This design was run with modified .lib files in place of the original ASAP7 PDK's. Gate delays, capacitances and power were changed (see the excerpt below), so these are not the results of the original ASAP7. The PDK's .lef, .gds and wire RC files are unchanged.

$ cat config.mk
export PLATFORM = asap7
export DESIGN_NAME = pc_next_reg
export DESIGN_NICKNAME = d
export VERILOG_FILES = /design/src/rtl/pc_next_reg.sv
export SDC_FILE = /design/constraint.sdc
export NUM_CORES = 1
export LEC_CHECK = 0
export BUFFER_PORTS_ARGS = -buffer_cell BUFx4_ASAP7_75t_R
export CAP_MARGIN = 20
export CORE_ASPECT_RATIO = 2
export CORE_UTILIZATION = 50
export CORNER = WC
export DETAILED_ROUTE_END_ITERATION = 6
export PLACE_DENSITY = 0.8
export SYNTH_ARGS = -nofsm -noshare
export SYNTH_HDL_FRONTEND = slang
export SYNTH_SLANG_ARGS = --single-unit
export TNS_END_PERCENT = 100
export WC_NLDM_LIB_FILES = /design/modified/asap7sc7p5t_AO_RVT_SS_nldm_211120.lib /design/modified/asap7sc7p5t_INVBUF_RVT_SS_nldm_220122.lib /design/modified/asap7sc7p5t_OA_RVT_SS_nldm_211120.lib /design/modified/asap7sc7p5t_SIMPLE_RVT_SS_nldm_211120.lib /design/modified/asap7sc7p5t_SEQ_RVT_SS_nldm_220123.lib
$ cat constraint.sdc
# times in ps, capacitances in fF
create_clock -name clk -period 790 [get_ports clk]
set_clock_uncertainty 10 [all_clocks]
set_input_delay 158 -clock clk [delete_from_list [all_inputs] [get_ports clk]]
set_output_delay 158 -clock clk [all_outputs]
set_load 2 [all_outputs]
$ cat src/rtl/pc_next_reg.sv
// Program-counter register with a next-PC selector: sequential increment or one of
// several redirect lanes, with a one-deep buffer for a redirect that arrives while stalled.
module pc_next_reg #(
    parameter int WIDTH    = 8,
    parameter int NUM_SRC  = 4,
    parameter int SEL_W    = 2,
    parameter int RESET_PC = 0,
    parameter int INC      = 1
) (
    input  logic                     clk,
    input  logic                     rst,
    input  logic                     stall,
    input  logic                     redir_valid,
    output logic                     redir_ready,
    input  logic [SEL_W-1:0]         redir_sel,
    input  logic [NUM_SRC*WIDTH-1:0] src_bus,
    output logic [WIDTH-1:0]         pc,
    output logic [WIDTH-1:0]         pc_plus,
    output logic                     redirected,
    output logic                     pc_wrap,
    output logic                     sel_err
);

    localparam logic [WIDTH-1:0] RESET_PC_W  = WIDTH'(RESET_PC);
    localparam logic [WIDTH-1:0] INC_W       = WIDTH'(INC);
    localparam logic [SEL_W:0]   NUM_SRC_W   = (SEL_W+1)'(NUM_SRC);

    logic             pend_valid;
    logic [WIDTH-1:0] pend_addr;
    logic [WIDTH:0]   sum;
    logic [WIDTH-1:0] target;
    logic             accept;
    logic             sel_ok;
    logic             unused_lane0;

    // Handshake: a request transfers only in a cycle where redir_valid and redir_ready
    // are both high; redir_ready depends on buffer state alone, never on redir_valid.
    assign redir_ready  = ~pend_valid;
    assign accept       = redir_valid & redir_ready;
    assign sel_ok       = (redir_sel != '0) && ({1'b0, redir_sel} < NUM_SRC_W);
    assign sum          = {1'b0, pc} + {1'b0, INC_W};
    assign pc_plus      = sum[WIDTH-1:0];
    assign unused_lane0 = ^src_bus[WIDTH-1:0];

    always_comb begin
        target = '0;
        for (int k = 1; k < NUM_SRC; k++) begin
            if (redir_sel == SEL_W'(k)) begin
                target = src_bus[k*WIDTH +: WIDTH];
            end
        end
    end

    always_ff @(posedge clk) begin
        if (rst) begin
            pc         <= RESET_PC_W;
            pend_valid <= 1'b0;
            pend_addr  <= '0;
            redirected <= 1'b0;
            pc_wrap    <= 1'b0;
            sel_err    <= 1'b0;
        end else begin
            redirected <= 1'b0;
            pc_wrap    <= 1'b0;
            sel_err    <= accept & ~sel_ok;
            if (!stall) begin
                if (pend_valid) begin
                    pc         <= pend_addr;
                    pend_valid <= 1'b0;
                    redirected <= 1'b1;
                end else if (accept && sel_ok) begin
                    pc         <= target;
                    redirected <= 1'b1;
                end else begin
                    pc      <= sum[WIDTH-1:0];
                    pc_wrap <= sum[WIDTH];
                end
            end else if (accept && sel_ok) begin
                // Lane is sampled now; later src_bus changes must not reach pend_addr.
                pend_addr  <= target;
                pend_valid <= 1'b1;
            end
        end
    end

endmodule
$ cat asap7_excerpts/config.mk
# Excerpt of asap7/config.mk
# A value set with ?= is a default, which the design's own settings replace.
export DONT_USE_CELLS          = *x1p*_ASAP7* *xp*_ASAP7*
export DONT_USE_CELLS          += SDF* ICG*
export IO_PLACER_H             ?= M4
export IO_PLACER_V             ?= M5
export MIN_ROUTING_LAYER       ?= M2
export MIN_CLK_ROUTING_LAYER   ?= M4
export MAX_ROUTING_LAYER       ?= M7
$ cat asap7_excerpts/tech.lef
# Excerpt of asap7/lef/asap7_tech_1x_201209.lef
LAYER M1
  TYPE ROUTING ;
  DIRECTION VERTICAL ;
  PITCH 0.036 ;
  WIDTH 0.018 ;
END M1
LAYER M2
  TYPE ROUTING ;
  DIRECTION HORIZONTAL ;
  WIDTH 0.018 ;
  PITCH 0.045 0.036 ;
END M2
LAYER M3
  TYPE ROUTING ;
  DIRECTION VERTICAL ;
  PITCH 0.036 ;
  WIDTH 0.018 ;
END M3
LAYER M4
  TYPE ROUTING ;
  DIRECTION HORIZONTAL ;
  PITCH 0.048 ;
  WIDTH 0.024 ;
END M4
LAYER M5
  TYPE ROUTING ;
  DIRECTION VERTICAL ;
  PITCH 0.048 ;
  WIDTH 0.024 ;
END M5
LAYER M6
  TYPE ROUTING ;
  DIRECTION HORIZONTAL ;
  PITCH 0.064 ;
  WIDTH 0.032 ;
END M6
LAYER M7
  TYPE ROUTING ;
  DIRECTION VERTICAL ;
  PITCH 0.064 ;
  WIDTH 0.032 ;
  TYPE ROUTING ;
  DIRECTION VERTICAL ;
END M7
# Excerpt of asap7/lef/asap7sc7p5t_28_R_1x_220121a.lef
SITE asap7sc7p5t
  CLASS CORE ;
  SIZE 0.054 BY 0.270 ;
END asap7sc7p5t
$ cat asap7_excerpts/setRC.tcl
# Excerpt of asap7/setRC.tcl
# Resistance in kohm and capacitance in fF, per um of wire. Final timing uses extracted values instead.
set_layer_rc -layer M2 -resistance 4.62311E-02 -capacitance 1.84542E-01
set_layer_rc -layer M3 -resistance 3.63251E-02 -capacitance 1.53955E-01
set_layer_rc -layer M4 -resistance 2.03083E-02 -capacitance 1.89434E-01
set_layer_rc -layer M5 -resistance 1.93005E-02 -capacitance 1.71593E-01
set_layer_rc -layer M6 -resistance 1.18619E-02 -capacitance 1.76146E-01
set_layer_rc -layer M7 -resistance 1.25311E-02 -capacitance 1.47030E-01
set_wire_rc -signal -resistance 3.23151E-02 -capacitance 1.73323E-01
set_wire_rc -clock -resistance 5.13971E-02 -capacitance 1.44549E-01
$ cat asap7_excerpts/modified/cells.lib
/* modified .lib: these are not the original PDK's values */
/* An excerpt, not the whole library; the values are the modified ones that the flow read. It holds,
   for a selection of cell families, the type with the most total area after synthesis of run 1.
   Some cells of the worst setup path after synthesis of run 1 are included. Delay tables are given
   for some arcs of that path, cut to the rows and columns near its slews and loads. Of an arc's
   conditions, only those that set its delay on the path are kept. The other tables are samples, cut
   to their first index points. Units and nominal conditions, the same in each file, are given once.
   Other cells, attributes and tables are omitted. */
/* /design/modified/asap7sc7p5t_AO_RVT_SS_nldm_211120.lib (modified) */
library (asap7sc7p5t_AO_RVT_SS_nldm_211120) {
  delay_model : table_lookup;
  capacitive_load_unit (1,ff);
  leakage_power_unit : "1pW";
  time_unit : "1ps";
  voltage_unit : "1V";
  input_threshold_pct_fall : 50;
  input_threshold_pct_rise : 50;
  nom_voltage : 0.63;
  output_threshold_pct_fall : 50;
  output_threshold_pct_rise : 50;
  slew_lower_threshold_pct_fall : 10;
  slew_lower_threshold_pct_rise : 10;
  slew_upper_threshold_pct_fall : 90;
  slew_upper_threshold_pct_rise : 90;
  lu_table_template (delay_template_7x7_x1) {
    variable_1 : input_net_transition;
    variable_2 : total_output_net_capacitance;
  }
  power_lut_template (power_template_7x7_x1) {
    variable_1 : input_transition_time;
    variable_2 : total_output_net_capacitance;
  }
  cell (AO21x1_ASAP7_75t_R) {
    area : 0.08748;
    leakage_power () {
      value : 1037.12;
    }
    pin (Y) {
      direction : output;
      function : "(A1 * A2) + (B)";
      max_capacitance : 46.08;
      timing () {
        related_pin : "A1";
        timing_sense : positive_unate;
        timing_type : combinational;
        cell_rise (delay_template_7x7_x1) {
          index_1 ("5, 10, 20");
          index_2 ("0.72, 1.44, 2.88");
          values ( \
            "31.8895, 38.6754, 51.1776", \
            "33.5214, 40.3113, 52.8117", \
            "36.6777, 43.4233, 55.9278" \
          );
        }
      }
      internal_power () {
        related_pin : "B";
        when : "(!A1 * !A2)";
        rise_power (power_template_7x7_x1) {
          index_1 ("5, 10");
          index_2 ("0.72, 1.44");
          values ( \
            "0.14119, 0.145822", \
            "0.1371, 0.141911" \
          );
        }
      }
    }
    pin (A1) {
      direction : input;
      capacitance : 0.43733;
    }
    pin (A2) {
      direction : input;
      capacitance : 0.449014;
    }
    pin (B) {
      direction : input;
      capacitance : 0.44977;
    }
  }
}
/* /design/modified/asap7sc7p5t_INVBUF_RVT_SS_nldm_220122.lib (modified) */
library (asap7sc7p5t_INVBUF_RVT_SS_nldm_211120) {
  lu_table_template (delay_template_7x7_x1) {
    variable_1 : input_net_transition;
    variable_2 : total_output_net_capacitance;
  }
  power_lut_template (power_template_7x7_x1) {
    variable_1 : input_transition_time;
    variable_2 : total_output_net_capacitance;
  }
  cell (BUFx2_ASAP7_75t_R) {
    area : 0.0729;
    leakage_power () {
      value : 1471;
    }
    pin (Y) {
      direction : output;
      function : "A";
      max_capacitance : 92.16;
      timing () {
        related_pin : "A";
        timing_sense : positive_unate;
        timing_type : combinational;
        cell_rise (delay_template_7x7_x1) {
          index_1 ("20, 40, 80");
          index_2 ("1.44, 2.88");
          values ( \
            "39.1651, 46.0732", \
            "48.0796, 55.0146", \
            "61.4305, 68.5608" \
          );
        }
      }
      internal_power () {
        related_pin : "A";
        rise_power (power_template_7x7_x1) {
          index_1 ("5, 10");
          index_2 ("1.44, 2.88");
          values ( \
            "0.199924, 0.20903", \
            "0.19716, 0.205961" \
          );
        }
      }
    }
    pin (A) {
      direction : input;
      capacitance : 0.33429;
    }
  }
  cell (INVx1_ASAP7_75t_R) {
    area : 0.04374;
    leakage_power () {
      value : 707.158;
    }
    pin (Y) {
      direction : output;
      function : "!A";
      max_capacitance : 46.08;
      timing () {
        related_pin : "A";
        timing_sense : negative_unate;
        timing_type : combinational;
        cell_rise (delay_template_7x7_x1) {
          index_1 ("5, 10, 20");
          index_2 ("0.72, 1.44");
          values ( \
            "9.63795, 14.1846", \
            "11.3543, 15.9323", \
            "14.7537, 19.4279" \
          );
        }
      }
    }
    pin (A) {
      direction : input;
      capacitance : 0.54404;
    }
  }
}
/* /design/modified/asap7sc7p5t_OA_RVT_SS_nldm_211120.lib (modified) */
library (asap7sc7p5t_OA_RVT_SS_nldm_211120) {
  lu_table_template (delay_template_7x7_x1) {
    variable_1 : input_net_transition;
    variable_2 : total_output_net_capacitance;
  }
  cell (OA211x2_ASAP7_75t_R) {
    area : 0.11664;
    leakage_power () {
      value : 2154.93;
    }
    pin (Y) {
      direction : output;
      function : "(A1 * B * C) + (A2 * B * C)";
      max_capacitance : 92.16;
      timing () {
        related_pin : "A1";
        timing_sense : positive_unate;
        timing_type : combinational;
        cell_rise (delay_template_7x7_x1) {
          index_1 ("5, 10, 20");
          index_2 ("1.44, 2.88");
          values ( \
            "37.4556, 43.9148", \
            "38.8292, 45.2726", \
            "41.7609, 48.2231" \
          );
        }
      }
    }
    pin (A1) {
      direction : input;
      capacitance : 0.330338;
    }
    pin (A2) {
      direction : input;
      capacitance : 0.351424;
    }
    pin (B) {
      direction : input;
      capacitance : 0.266408;
    }
    pin (C) {
      direction : input;
      capacitance : 0.273864;
    }
  }
}
/* /design/modified/asap7sc7p5t_SIMPLE_RVT_SS_nldm_211120.lib (modified) */
library (asap7sc7p5t_SIMPLE_RVT_SS_nldm_211120) {
  lu_table_template (delay_template_7x7_x1) {
    variable_1 : input_net_transition;
    variable_2 : total_output_net_capacitance;
  }
  cell (AND2x2_ASAP7_75t_R) {
    area : 0.08748;
    leakage_power () {
      value : 2303.63;
    }
    pin (Y) {
      direction : output;
      function : "(A * B)";
      max_capacitance : 92.16;
      timing () {
        related_pin : "A";
        timing_sense : positive_unate;
        timing_type : combinational;
        cell_rise (delay_template_7x7_x1) {
          index_1 ("5, 10, 20");
          index_2 ("1.44, 2.88, 5.76");
          values ( \
            "32.8647, 39.4544, 51.0609", \
            "34.5208, 41.1073, 52.7219", \
            "37.5632, 44.1292, 55.7402" \
          );
        }
      }
    }
    pin (A) {
      direction : input;
      capacitance : 0.389322;
    }
    pin (B) {
      direction : input;
      capacitance : 0.426638;
    }
  }
  cell (NAND2x1_ASAP7_75t_R) {
    area : 0.08748;
    leakage_power () {
      value : 1009.7;
    }
    pin (Y) {
      direction : output;
      function : "(!A) + (!B)";
      max_capacitance : 46.08;
      timing () {
        related_pin : "A";
        timing_sense : negative_unate;
        timing_type : combinational;
        cell_rise (delay_template_7x7_x1) {
          index_1 ("5, 10");
          index_2 ("0.72, 1.44");
          values ( \
            "12.3789, 16.3041", \
            "13.7386, 17.6975" \
          );
        }
      }
    }
    pin (A) {
      direction : input;
      capacitance : 0.758417;
    }
    pin (B) {
      direction : input;
      capacitance : 0.758044;
    }
  }
  cell (NOR2x1_ASAP7_75t_R) {
    area : 0.08748;
    leakage_power () {
      value : 1366.06;
    }
    pin (Y) {
      direction : output;
      function : "(!A * !B)";
      max_capacitance : 46.08;
      timing () {
        related_pin : "A";
        timing_sense : negative_unate;
        timing_type : combinational;
        cell_rise (delay_template_7x7_x1) {
          index_1 ("5, 10, 20");
          index_2 ("0.72, 1.44");
          values ( \
            "11.0163, 14.6899", \
            "12.3057, 16.0065", \
            "14.5377, 18.2662" \
          );
        }
      }
    }
    pin (A) {
      direction : input;
      capacitance : 0.68635;
    }
    pin (B) {
      direction : input;
      capacitance : 0.697627;
    }
  }
  cell (OR2x2_ASAP7_75t_R) {
    area : 0.08748;
    pin (Y) {
      direction : output;
      function : "(A) + (B)";
      max_capacitance : 92.16;
      timing () {
        related_pin : "B";
        timing_sense : positive_unate;
        timing_type : combinational;
        cell_fall (delay_template_7x7_x1) {
          index_1 ("20, 40");
          index_2 ("1.44, 2.88, 5.76");
          values ( \
            "55.8647, 63.402, 75.8025", \
            "64.8521, 72.3299, 84.6647" \
          );
        }
      }
    }
    pin (A) {
      direction : input;
      capacitance : 0.326393;
    }
    pin (B) {
      direction : input;
      capacitance : 0.335906;
    }
  }
  cell (OR3x1_ASAP7_75t_R) {
    area : 0.08748;
    leakage_power () {
      value : 1201.74;
    }
    pin (Y) {
      direction : output;
      function : "(A) + (B) + (C)";
      max_capacitance : 46.08;
      timing () {
        related_pin : "C";
        timing_sense : positive_unate;
        timing_type : combinational;
        cell_fall (delay_template_7x7_x1) {
          index_1 ("40, 80, 160");
          index_2 ("0.72, 1.44, 2.88");
          values ( \
            "71.9446, 79.8853, 92.8418", \
            "80.4407, 88.692, 101.964", \
            "92.0959, 100.914, 114.864" \
          );
        }
      }
    }
    pin (A) {
      direction : input;
      capacitance : 0.378934;
    }
    pin (B) {
      direction : input;
      capacitance : 0.352523;
    }
    pin (C) {
      direction : input;
      capacitance : 0.352883;
    }
  }
  cell (OR4x2_ASAP7_75t_R) {
    area : 0.11664;
    pin (Y) {
      direction : output;
      function : "(A) + (B) + (C) + (D)";
      max_capacitance : 92.16;
      timing () {
        related_pin : "A";
        timing_sense : positive_unate;
        timing_type : combinational;
        cell_fall (delay_template_7x7_x1) {
          index_1 ("40, 80");
          index_2 ("1.44, 2.88, 5.76");
          values ( \
            "101.937, 112.481, 128.939", \
            "117.682, 128.179, 144.405" \
          );
        }
      }
    }
    pin (A) {
      direction : input;
      capacitance : 0.381159;
    }
    pin (B) {
      direction : input;
      capacitance : 0.35036;
    }
    pin (C) {
      direction : input;
      capacitance : 0.348723;
    }
    pin (D) {
      direction : input;
      capacitance : 0.361067;
    }
  }
  cell (XNOR2x2_ASAP7_75t_R) {
    area : 0.16038;
    leakage_power () {
      value : 3411.16;
    }
    pin (Y) {
      direction : output;
      function : "(A * B) + (!A * !B)";
      max_capacitance : 92.16;
      timing () {
        related_pin : "B";
        timing_sense : negative_unate;
        timing_type : combinational;
        when : "!A";
        cell_rise (delay_template_7x7_x1) {
          index_1 ("10, 20");
          index_2 ("1.44, 2.88");
          values ( \
            "60.4695, 67.6973", \
            "64.5576, 71.7742" \
          );
        }
      }
    }
    pin (A) {
      direction : input;
      capacitance : 0.676643;
    }
    pin (B) {
      direction : input;
      capacitance : 0.644093;
    }
  }
}
/* /design/modified/asap7sc7p5t_SEQ_RVT_SS_nldm_220123.lib (modified) */
library (asap7sc7p5t_SEQ_RVT_SS_nldm_220123) {
  lu_table_template (delay_template_7x7) {
    variable_1 : input_net_transition;
    variable_2 : total_output_net_capacitance;
  }
  power_lut_template (passive_power_template_7x1) {
    variable_1 : input_transition_time;
  }
  cell (DFFHQNx1_ASAP7_75t_R) {
    area : 0.2916;
    leakage_power () {
      value : 3494.55;
    }
    pin (QN) {
      direction : output;
      function : "IQN";
      max_capacitance : 46.08;
      timing () {
        related_pin : "CLK";
        timing_sense : non_unate;
        timing_type : rising_edge;
        cell_fall (delay_template_7x7) {
          index_1 ("5, 10");
          index_2 ("1.44, 2.88");
          values ( \
            "89.6117, 104.782", \
            "91.7097, 106.895" \
          );
        }
      }
    }
    pin (CLK) {
      direction : input;
      capacitance : 0.343911;
      internal_power () {
        when : "(!D * !QN)";
        fall_power (passive_power_template_7x1) {
          index_1 ("5, 10");
          values ( \
            "0.505458, 0.503103" \
          );
        }
      }
    }
    pin (D) {
      direction : input;
      capacitance : 0.404039;
    }
    ff (IQN,IQNN) {
      clocked_on : "CLK";
      next_state : "!D";
    }
  }
}
The following results are with the modified .lib, not the original.
# == The excerpt's cells in the synthesized netlist of run 1 ==
# synth_cells_by_type
cell_type,count,area_um2
DFFHQNx1,20,5.832
BUFx2,29,2.114
AO21x1,18,1.575
OA211x2,10,1.166
AND2x2,12,1.050
INVx1,23,1.006
XNOR2x2,4,0.642
NAND2x1,6,0.525
OR3x1,5,0.437
NOR2x1,3,0.262
OR2x2,3,0.262
OR4x2,1,0.117
other types (13),33,4.097
all cells,167,19.085

# == Slew, load and delay along the worst setup path after synthesis of run 1 ==
# No wires, ideal clock.
# synth_path_start
path_type,register to output
launch_clk_at_ps,0.0
# synth_arcs
cell_type,arc,edges,input_slew_ps,output_load_fF,arc_delay_ps,out_arrival_ps
DFFHQNx1,CLK to QN,rise to fall,0.0,2.65,100.3,100.3
OR4x2,A to Y,fall to fall,61.0,2.03,114.5,214.7
OR3x1,C to Y,fall to fall,45.3,1.39,80.5,295.2
OR2x2,B to Y,fall to fall,37.8,0.58,59.4,354.6
XNOR2x2,B to Y,fall to rise,19.9,0.77,61.2,415.7
BUFx2,A to Y,rise to rise,21.9,2.00,42.7,458.4
# synth_path_end
arrival_ps,458.4
required_time_ps,622.0
path_slack_ps,163.6

The following results are with the modified .lib, not the original.
==> results of run 1 <==
## Yosys cell counts, drive strengths merged, types with 3 or more instances
cell type / instances
AO221: 3
OR2: 3
AO22: 8
AND3: 3
INV: 24
BUF: 30
OA211: 10
AND2: 12
NAND2: 6
OR3: 5
XNOR2: 5
DFFHQN: 20
NOR2: 3
AO32: 5
OA21: 3
AO21: 18
## critical path: stages, from the launching register on
cell and delay (ps):
DFFHQNx1 127, OR4x2 122, OR3x1 85, OR2x2 63, XNOR2x2 58, BUFx4 58
## power breakdown
part	internal (mW)	total (mW)	switching, mW	leakage (nW)
Sequential	0.0292	0.0306	0.00136	59.2
Clock	0.00446	0.00994	0.00548	2.21
Combinational	0.0191	0.0262	0.00686	221
## layout make-up
class                   count  area [µm²]  share of cell area (%)
well taps                  64        1.87                    7.80
clock buffers               3       0.219                   0.915
inverters                  24        1.06                    4.45
repair buffers             49        5.00                    20.9
multi-input cells          93        9.93                    41.5
flip-flops and latches     20        5.83                    24.4
## worst min-delay path by stage
stage | endpoint | slack, ps | cells past startpoint
CTS | pc[0] | 108 | 2
finish | pc[0] | 106 | 2
detailed placement | pc[0] | 108 | 2
floorplan | pc[0] | 101 | 2
global placement | pc[0] | 105 | 2
global route | pc[0] | 110 | 2
## through the flow
stage / setup WS [ps] / total power, mW / instances / area, µm² / hold WS, ps
after floorplan: 164 / 0.0512 / 167 / 19.1 / 101
after global placement: 135 / 0.0578 / 250 / 23.7 / 105
after detailed placement: 129 / 0.0580 / 250 / 23.7 / 108
after CTS: 24.4 / 0.0669 / 253 / 23.9 / 108
after global routing: 7.25 / 0.0685 / 253 / 23.9 / 110
final: 26.4 / 0.0668 / 253 / 23.9 / 106
## cells in the final DEF (no fill, tap or decap), drive strengths merged
cell,n
AND2,12
AO222,2
OR4,1
NOR2,3
AND3,3
AO221,3
AO32,5
DFFHQN,20
BUF,52
INV,24
XOR2,1
OR2,3
XNOR2,5
OA21,3
OAI21,2
AO22,8
AND5,2
OR3,5
AND4,1
NAND2,6
OA211,10
AO21,18
## layer usage
| layer | vias to the layer above | share of wire [%] | wire length [µm] |
|---|---|---|---|
| M7 | - | 0 | 0 |
| M6 | 0 | 0 | 0 |
| M5 | 0 | 7.9 | 31 |
| M4 | 35 | 8.4 | 33 |
| M3 | 107 | 51 | 199 |
| M2 | 782 | 33 | 128 |
| M1 | 598 | - | - |
## cell families (layout without fill, tap and decap cells)
logic type	count (synthesis)	count (layout)	synth area share [%]
compound gates	51	51	29.9
simple gates	36	36	17.0
flops	20	20	30.6
buf+inv	54	76	17.4
xor+xnor	6	6	5.12
## state kept, by name, summed over array words and instances (netlist names)
| register | cells |
|---|---|
| pend_valid | 1 |
| pc_wrap | 1 |
| pc | 8 |
| redirected | 1 |
| sel_err | 1 |
| pend_addr | 8 |
==> PnR_summary.wiki, run 1 <==
{| class="wikitable"
! Metric !! Value
|-
| Synth area leader || DFFHQNx1
|-
| Wire length of the first global-routing pass || approximately 600 µm
|-
| Register area share after synthesis || 30.6%
|-
| Average via count per standard cell || around 6.0
|-
| Power density cells || 2790 nW/µm²
|-
| M2 usage in global routing || a little over an eighth
|-
| Total Neg Setup Slack || 0 ps
|-
| Clock transition at the register clock pins on the worst setup and hold paths after CTS || about 56 ps
|-
| Post-CTS Hold Fix Bufs || 0
|-
| Register-to-Register Path Depth || 5
|-
| Synth warn || 1
|-
| Clock tree from TritonCTS || done
|-
| Clock latency reported for the late side of the worst-skew pair || a little over 80 ps
|-
| Bufs on Longest Clock Path || 2
|-
| Post-CTS Setup Repair Bufs || 0
|-
| Number of routed nets with antenna violations || 0
|-
| Post-layout minimum cycle time || around 760 ps
|-
| Post-detailed-placement half-perimeter wirelength || about 320 µm
|-
| Growth of design area from synthesis to finish || 25.3%
|-
| Synthesized area per cell || ~0.11 µm²
|-
| M3 usage || between 10% and 20%
|-
| Critical register-to-register path startpoint || pc[0]
|-
| Max Fclk || approximately 1300 MHz
|-
| Share of post-route cells with drive strength above 1 || 47.1%
|-
| Critical path data arrival time || 596 ps
|-
| Crit-path max FO || 6
|-
| Core Footprint || approximately 37 µm²
|-
| Slack of the worst reg-to-reg path || about 260 ps
|-
| Total number of vias || around 1500
|-
| CTS resizes || 0
|-
| Chip height || 10.7 µm
|-
| Start point of the worst hold path || pend_addr[0]
|-
| Classification of the worst-slack hold path || flop to flop
|-
| Synthesized area || between 15 and 20 µm²
|-
| DIE AREA || about 70 µm²
|-
| Ports || just under 60
|-
| Peak supply drop || 1.16 mV
|-
| Std cell rows || 32
|-
| Port Buffers || 49
|-
| Status || complete, no violations
|-
| CTS sink cnt || 20
|-
| Gate count after technology mapping || ~170
|-
| Largest net degree at the start of global routing || 16
|-
| Drt first-iter violations || 37
|-
| Most area-consuming cells after synthesis || DFFHQNx1 31%, BUFx2 11%, AO21x1 8.3%
|-
| Post-layout util || around 64%
|-
| Critical path endpoint || pc_plus[7]
|-
| Effective utilization at floorplan || 51.1%
|-
| Filler cell count in the final layout || 211
|-
| Drt first pass iters || 2
|-
| Number of flip-flops and latches in the synthesized netlist || 20
|-
| CP startpoint kind || flop
|-
| Final-stage net count || about 230
|-
| Number of design rule violations left after detail routing || 0
|-
| Diodes inserted || 0
|-
| Chip Width || approximately 6.4 µm
|-
| Overflow left after global routing || 0
|-
| Startpoint of the worst setup timing path || pc[0]
|-
| Endpoint of the most critical register-to-register path || pc[7]
|-
| Max Cap Violations || 0
|-
| RePlAce Congestion || ~0.54
|-
| Share of the synthesized area in the top cell type || between 30 and 40%
|-
| Setup-violating endpoint count in the final report || 0
|-
| Req. time, crit path || 622 ps
|-
| DR WL/cell || ~1.6 µm
|-
| Static Leak || 283 nW
|-
| Post-synthesis async set-or-reset flop share || 0%
|-
| Final clock period utilization by the worst path || between 90% and 100%
|-
| Slew HR || approximately 62%
|-
| Number of nets produced by synthesis || 205
|-
| Post-detailed-routing wire length || ~390 µm
|-
| Final hold violation count || 0
|-
| GRT busiest layer || M3
|-
| RSZ-0062 raised after global routing || no
|-
| Pin slew with the least headroom to its limit || about 120 ps
|-
| # H-tree levels || 1
|-
| Slew Viols, Final || 0
|-
| Leading register cell type out of synthesis || DFFHQNx1
|-
| Worst Setup End Kind || output pin
|-
| CTS Root Buffer Type || BUFx2
|-
| Worst Path Class, Setup || flop to output pin
|-
| CTS Buf Count || 3
|-
| Total track usage || between 6 and 7%
|-
| M4 track demand over resource || 2.54%
|-
| Vias in the first global route || about 1400
|-
| Synth unique cells || 25
|}
Power figures use the tool's default switching activity.
==> inputs of run 2 (changes only) <==
CORE_UTILIZATION = 35   (was 50)
PLACE_DENSITY = 0.6   (was 0.8)
The following results are with the modified .lib, not the original.
==> run 2 against run 1 <==
Sequential power is essentially flat. Via count shrank 4.7%. Critical path depth is the same. Cell area grew 2.1%. Setup slack lost 3.0 ps. Hold slack lost 3.6 ps. Non-clock buffer count is the same. Critical path type unchanged.
==> PnR_summary.wiki, run 2 (synthesis results as in run 1) <==
{| class="wikitable"
! Metric !! Value
|-
| Status || complete, no violations
|-
| Post-CTS Hold Fix Bufs || 0
|-
| Wire length of the first global-routing pass || around 630 µm
|-
| Worst Setup End Kind || output pin
|-
| Final-stage net count || 229
|-
| Final clock period utilization by the worst path || around 97%
|-
| Post-detailed-placement half-perimeter wirelength || approximately 340 µm
|-
| Peak supply drop || 1.45 mV
|-
| Static Leak || 285 nW
|-
| Final WS setup || around 23 ps
|-
| Post-layout minimum cycle time || ~770 ps
|-
| Comb power frac || approximately 37%
|-
| Worst Path Class, Setup || flop to output pin
|-
| Min Hold Slack || roughly 100 ps
|-
| Clock transition at the register clock pins on the worst setup and hold paths after CTS || roughly 60 ps
|-
| Classification of the worst-slack hold path || flop to flop
|-
| Most common cell after layout, fill and taps aside || BUFx4
|-
| Cell Chain, Critical Path || OR4x2 > OR3x1 > OR2x2 > XNOR2x2 > BUFx4
|-
| Req. time, crit path || 622 ps
|-
| RePlAce Congestion || about 0.50
|-
| Delay of the slowest cell on the worst path || 128 ps
|-
| Total power after layout || 71.0 µW
|-
| Internal power of the cells || between 50 and 60 µW
|-
| Cell at the slowest stage of the critical path || DFFHQNx1
|-
| Post-detailed-routing wire length || between 300 and 400 µm
|-
| DR WL/cell || between 1 and 1.5 µm
|-
| CTS Root Buffer Type || BUFx2
|-
| Start point of the worst hold path || pend_addr[0]
|-
| Endpoint of the most critical register-to-register path || pc[7]
|-
| RSZ-0062 raised after global routing || no
|-
| Std cell rows || 38
|-
| Sequential fraction of design power || ~43%
|-
| CTS resizes || 0
|-
| Drt first-iter violations || 41
|-
| Total Neg Setup Slack || 0 ps
|-
| Chip height || 12.4 µm
|-
| Clock latency reported for the late side of the worst-skew pair || ~85 ps
|-
| Switching power share of the total || 20.0%
|-
| Post-layout util || 45.9%
|-
| Bufs on Longest Clock Path || 2
|-
| Crit-path max FO || 6
|-
| Ports || a little under 60
|-
| Clock network fraction of design power || around 20%
|-
| Max Cap Violations || 0
|-
| Total number of vias || about 1500
|-
| Chip Width || between 7 and 8 µm
|-
| Drt first pass iters || 4
|-
| Hold Path Depth || 2
|-
| Final hold violation count || 0
|-
| Post-CTS Setup Repair Bufs || 0
|-
| Clock tree from TritonCTS || done
|-
| Share of post-route cells with drive strength above 1 || between 40 and 50%
|-
| Number of design rule violations left after detail routing || 0
|-
| Diodes inserted || 0
|-
| Slack of the worst reg-to-reg path || ~260 ps
|-
| Filler cell count in the final layout || roughly 300
|-
| Slew HR || around 62%
|-
| Register-to-Register Path Depth || 5
|-
| Critical register-to-register path startpoint || pc[0]
|-
| Effective utilization at floorplan || between 30% and 40%
|-
| Endpoint, Worst Hold || pc[0]
|-
| Port Buffers || between 40 and 50
|-
| CTS Buf Count || 3
|-
| # H-tree levels || 1
|-
| Setup-violating endpoint count in the final report || 0
|-
| Core Footprint || roughly 53 µm²
|-
| Largest registers || pc (8), pend_addr (8)
|-
| CP startpoint kind || flop
|-
| Slew Viols, Final || 0
|-
| Power density cells || just under 3000 nW/µm²
|-
| Overflow left after global routing || 0
|-
| Growth of design area from synthesis to finish || 27.9%
|-
| Total track usage || ~5.5%
|-
| Net Sw Power || 14.2 µW
|-
| Max Fclk || ~1300 MHz
|-
| Vias in the first global route || between 1000 and 1500
|-
| DIE AREA || approximately 90 µm²
|-
| Largest net degree at the start of global routing || 16
|-
| CTS sink cnt || 20
|-
| Number of routed nets with antenna violations || 0
|-
| Pin slew with the least headroom to its limit || roughly 120 ps
|-
| Dpl ws || 130 ps
|-
| Leading cell types in the layout, fill and taps excluded || 49 x BUFx4, 23 x INVx1, 20 x DFFHQNx1
|-
| Critical path data arrival time || approximately 600 ps
|-
| Average via count per standard cell || ~5.5
|}
[run 2: cell count changes in the layout (fill, tap and decap cells not counted), sizes merged]
cell,change
BUF,+1
[run 2: worst max-delay path, delay by kind of cell, from the launching register on]
kind | cells | cell delay, ps
xor gates and xnor gates | 1 | 59
buffers and inverters | 1 | 59
DFF | 1 | 128
and+or+nand+nor | 3 | 267
[run 2: worst max-delay path by stage]
stage,startpoint,endpoint,slack (ps)
after floorplan,pc[0],pc_plus[7],164
after global routing,pc[0],pc_plus[7],4
after global placement,pc[0],pc_plus[7],131
final,pc[0],pc_plus[7],23
after detailed placement,pc[0],pc_plus[7],130
after CTS,pc[0],pc_plus[7],18
[run 2: per-layer routing]
layer / routed length, µm / vias to the layer above / global-route usage (%)
M4: 40 / 20 / 2.33
M2: 120 / 743 / 8.81
M3: 209 / 87 / 12.5
M7: 0 / - / 0
M6: 0 / 0 / 0
M1: - / 600 / -
M5: 23 / 0 / 2.73
[run 2: power by group through the flow]
stage	Clock, mW	Combinational [mW]	Sequential, mW
2_1_floorplan	0	0.0197	0.0315
3_3_place_gp	0	0.0261	0.0317
3_5_place_dp	0	0.0262	0.0317
4_1_cts	0.0145	0.0262	0.0306
5_1_grt	0.0153	0.0270	0.0308
6_report	0.0143	0.0261	0.0306
[run 2: cell type report]
cell class                 count  area (µm²)  area share, %
clock buffer                   4       0.365           1.49
inverter                      24        1.06           4.36
multi-input combinational     93        9.93           40.7
sequential                    20        5.83           23.9
tap                           76        2.22           9.08
timing repair buffer          49        5.00           20.5
[run 2: metrics by stage]
step           instances  instance area (µm²)
5_1_grt              266                 24.4
4_1_cts              266                 24.4
6_report             266                 24.4
3_5_place_dp         262                 24.0
2_1_floorplan        167                 19.1
3_3_place_gp         262                 24.0
==> inputs of run 3 (changes only) <==
==> constraint.sdc (replaced) <==
# times in ps, capacitances in fF
create_clock -name clk -period 790 [get_ports clk]
set_clock_uncertainty 10 [all_clocks]
set_input_delay 197.5 -clock clk [delete_from_list [all_inputs] [get_ports clk]]
set_output_delay 197.5 -clock clk [all_outputs]
set_load 2 [all_outputs]
The following results are with the modified .lib, not the original.
==> run 3 against run 2 <==
Final cell count is 0.75% higher. Cell area is 1.4% higher. Hold slack worse by 0.072 ps. Critical path depth did not move. Register-to-register slack about the same. Sequential share of layout area down 0.32 points. Clock-buffer cell count is the same.
==> PnR_summary.wiki, run 3 (synthesis results as in run 1) <==
{| class="wikitable"
! Metric !! Value
|-
| Req. time, crit path || ~580 ps
|-
| Min Hold Slack || 103 ps
|-
| Most common cell after layout, fill and taps aside || BUFx4
|-
| Pin slew with the least headroom to its limit || approximately 120 ps
|-
| Total Neg Setup Slack || 0 ps
|-
| Number of design rule violations left after detail routing || 0
|-
| Max Fclk || approximately 1300 MHz
|-
| CTS sink cnt || 20
|-
| Crit-path max FO || 6
|-
| Clock latency reported for the late side of the worst-skew pair || 85 ps
|-
| Chip Width || approximately 7.2 µm
|-
| Average via count per standard cell || roughly 5.4
|-
| Setup-violating endpoint count in the final report || 0
|-
| Delay of the slowest cell on the worst path || about 130 ps
|-
| CTS Buf Count || 3
|-
| Std cell rows || 38
|-
| Bufs on Longest Clock Path || 2
|-
| Critical register-to-register path startpoint || pc[0]
|-
| Port Buffers || a little under 50
|-
| Status || complete, no violations
|-
| Overflow left after global routing || 0
|-
| Diodes inserted || 0
|-
| Largest registers || pc (8), pend_addr (8)
|-
| Vias in the first global route || between 1500 and 2000
|-
| Worst Setup End Kind || output pin
|-
| Endpoint of the most critical register-to-register path || pc[6]
|-
| Static Leak || between 200 and 300 nW
|-
| CTS Root Buffer Type || BUFx2
|-
| Clock transition at the register clock pins on the worst setup and hold paths after CTS || between 60 and 70 ps
|-
| Number of gates on the worst path with buffers counted || 5
|-
| Chip height || 12.4 µm
|-
| Critical path endpoint || pc_plus[7]
|-
| Final hold violation count || 0
|-
| Total power after layout || around 70 µW
|-
| # H-tree levels || 1
|-
| Ports || between 50 and 60
|-
| Post-layout minimum cycle time || a little under 800 ps
|-
| Slack of the worst reg-to-reg path || 264 ps
|-
| Post-CTS Hold Fix Bufs || 0
|-
| Startpoint of the worst setup timing path || pc[0]
|-
| Largest net degree at the start of global routing || 16
|-
| RSZ-0062 raised after global routing || yes
|-
| Final clock period utilization by the worst path || between 90% and 100%
|-
| Peak supply drop || between 1.5 and 2 mV
|-
| Clock tree from TritonCTS || done
|-
| DIE AREA || approximately 90 µm²
|-
| Wire length of the first global-routing pass || 649 µm
|-
| CP startpoint kind || flop
|-
| Drt first pass iters || 3
|-
| Slew HR || approximately three fifths
|-
| Share of post-route cells with drive strength above 1 || a little under half
|-
| RePlAce Congestion || just over 0.5
|-
| Placed Area || around 24 µm²
|-
| Cell at the slowest stage of the critical path || DFFHQNx1
|-
| Post-detailed-placement half-perimeter wirelength || 338 µm
|-
| Effective utilization at floorplan || between 30 and 40%
|-
| Power density cells || approximately 2900 nW/µm²
|-
| Worst path bufs/invs || 1
|-
| Total number of vias || between 1000 and 1500
|-
| Total track usage || about 5.6%
|-
| Final instance area || around 25 µm²
|-
| Register-to-Register Path Depth || 6
|-
| Classification of the worst-slack hold path || flop to flop
|-
| Final-stage net count || around 230
|-
| Growth of design area from synthesis to finish || 29.6%
|-
| Drt first-iter violations || 40
|-
| Max Cap Violations || 0
|-
| Core Footprint || 53.2 µm²
|-
| Slew Viols, Final || 0
|-
| Worst Path Class, Setup || flop to output pin
|-
| Post-detailed-routing wire length || approximately 400 µm
|-
| Cell Chain, Critical Path || OR4x2 > OR3x1 > OR2x2 > XNOR2x2 > BUFx6f
|-
| Leading cell types in the layout, fill and taps excluded || 48 x BUFx4, 23 x INVx1, 20 x DFFHQNx1
|-
| Critical path data arrival time || 571 ps
|-
| Family with the most delay on the worst path || simple AND/OR/NAND/NOR gates
|-
| Number of routed nets with antenna violations || 0
|-
| DR WL/cell || 1.49 µm
|}
==> run 3: cell count changes in the layout (fill, tap and decap cells not counted) <==
cell	change
BUFx4	-1
BUFx6f	+3
==> run 3: tightest hold or removal path, cell delays in order, from the launching register on <==
cell and delay (ps):
DFFHQNx1 94, INVx1 15, AO21x1 39
==> run 3: per-stage QoR <==
stage	cells	setup WS [ps]	util [%]
floorplan	167	124	-
global placement	262	91.5	45.2
detailed placement	262	89.8	45.2
CTS	267	1.26	46.2
global route	268	-2.03	46.5
finish	268	11.6	46.5
==> run 3: how the worst min path moves through the flow <==
stage,start,end,slack [ps],cells after the start
finish,pend_addr[0],pc[0],103,2
global route,pend_addr[0],pc[0],109,2
CTS,pend_addr[0],pc[0],104,2
detailed placement,pend_addr[0],pc[0],104,2
global placement,pend_addr[0],pc[0],104,2
floorplan,pend_addr[0],pc[0],101,2
==> run 3: final cells by class <==
class / count / area (µm²)
timing repair buffer: 51 / 5.34
fill: 305 / 28.4
tap: 76 / 2.22
multi-input combinational: 93 / 9.93
inverter: 24 / 1.06
sequential: 20 / 5.83
clock buffer: 4 / 0.365
==> run 3: metal layers <==
metal	part of all wire [%]	track usage (%)	wire (µm)
M7	0	0	0
M2	30	9.11	121
M4	9.5	2.29	38
M6	0	0	0
M3	54	13.1	216
M5	5.3	2.49	21
==> run 3: repair_timing <==
item                       in CTS  in global routing
gates resized for setup         1                  1
pin swaps                       3                  2
setup endpoints to repair       1                  1
setup buffers                   1                  1
hold endpoints to repair        0                  0
==> run 3: power by group <==
group	internal (mW)	switching [mW]	leakage, nW
registers	0.0292	0.00133	59.2
clock network	0.00821	0.00611	4.41
logic	0.0191	0.00677	230
total	0.0566	0.0142	294
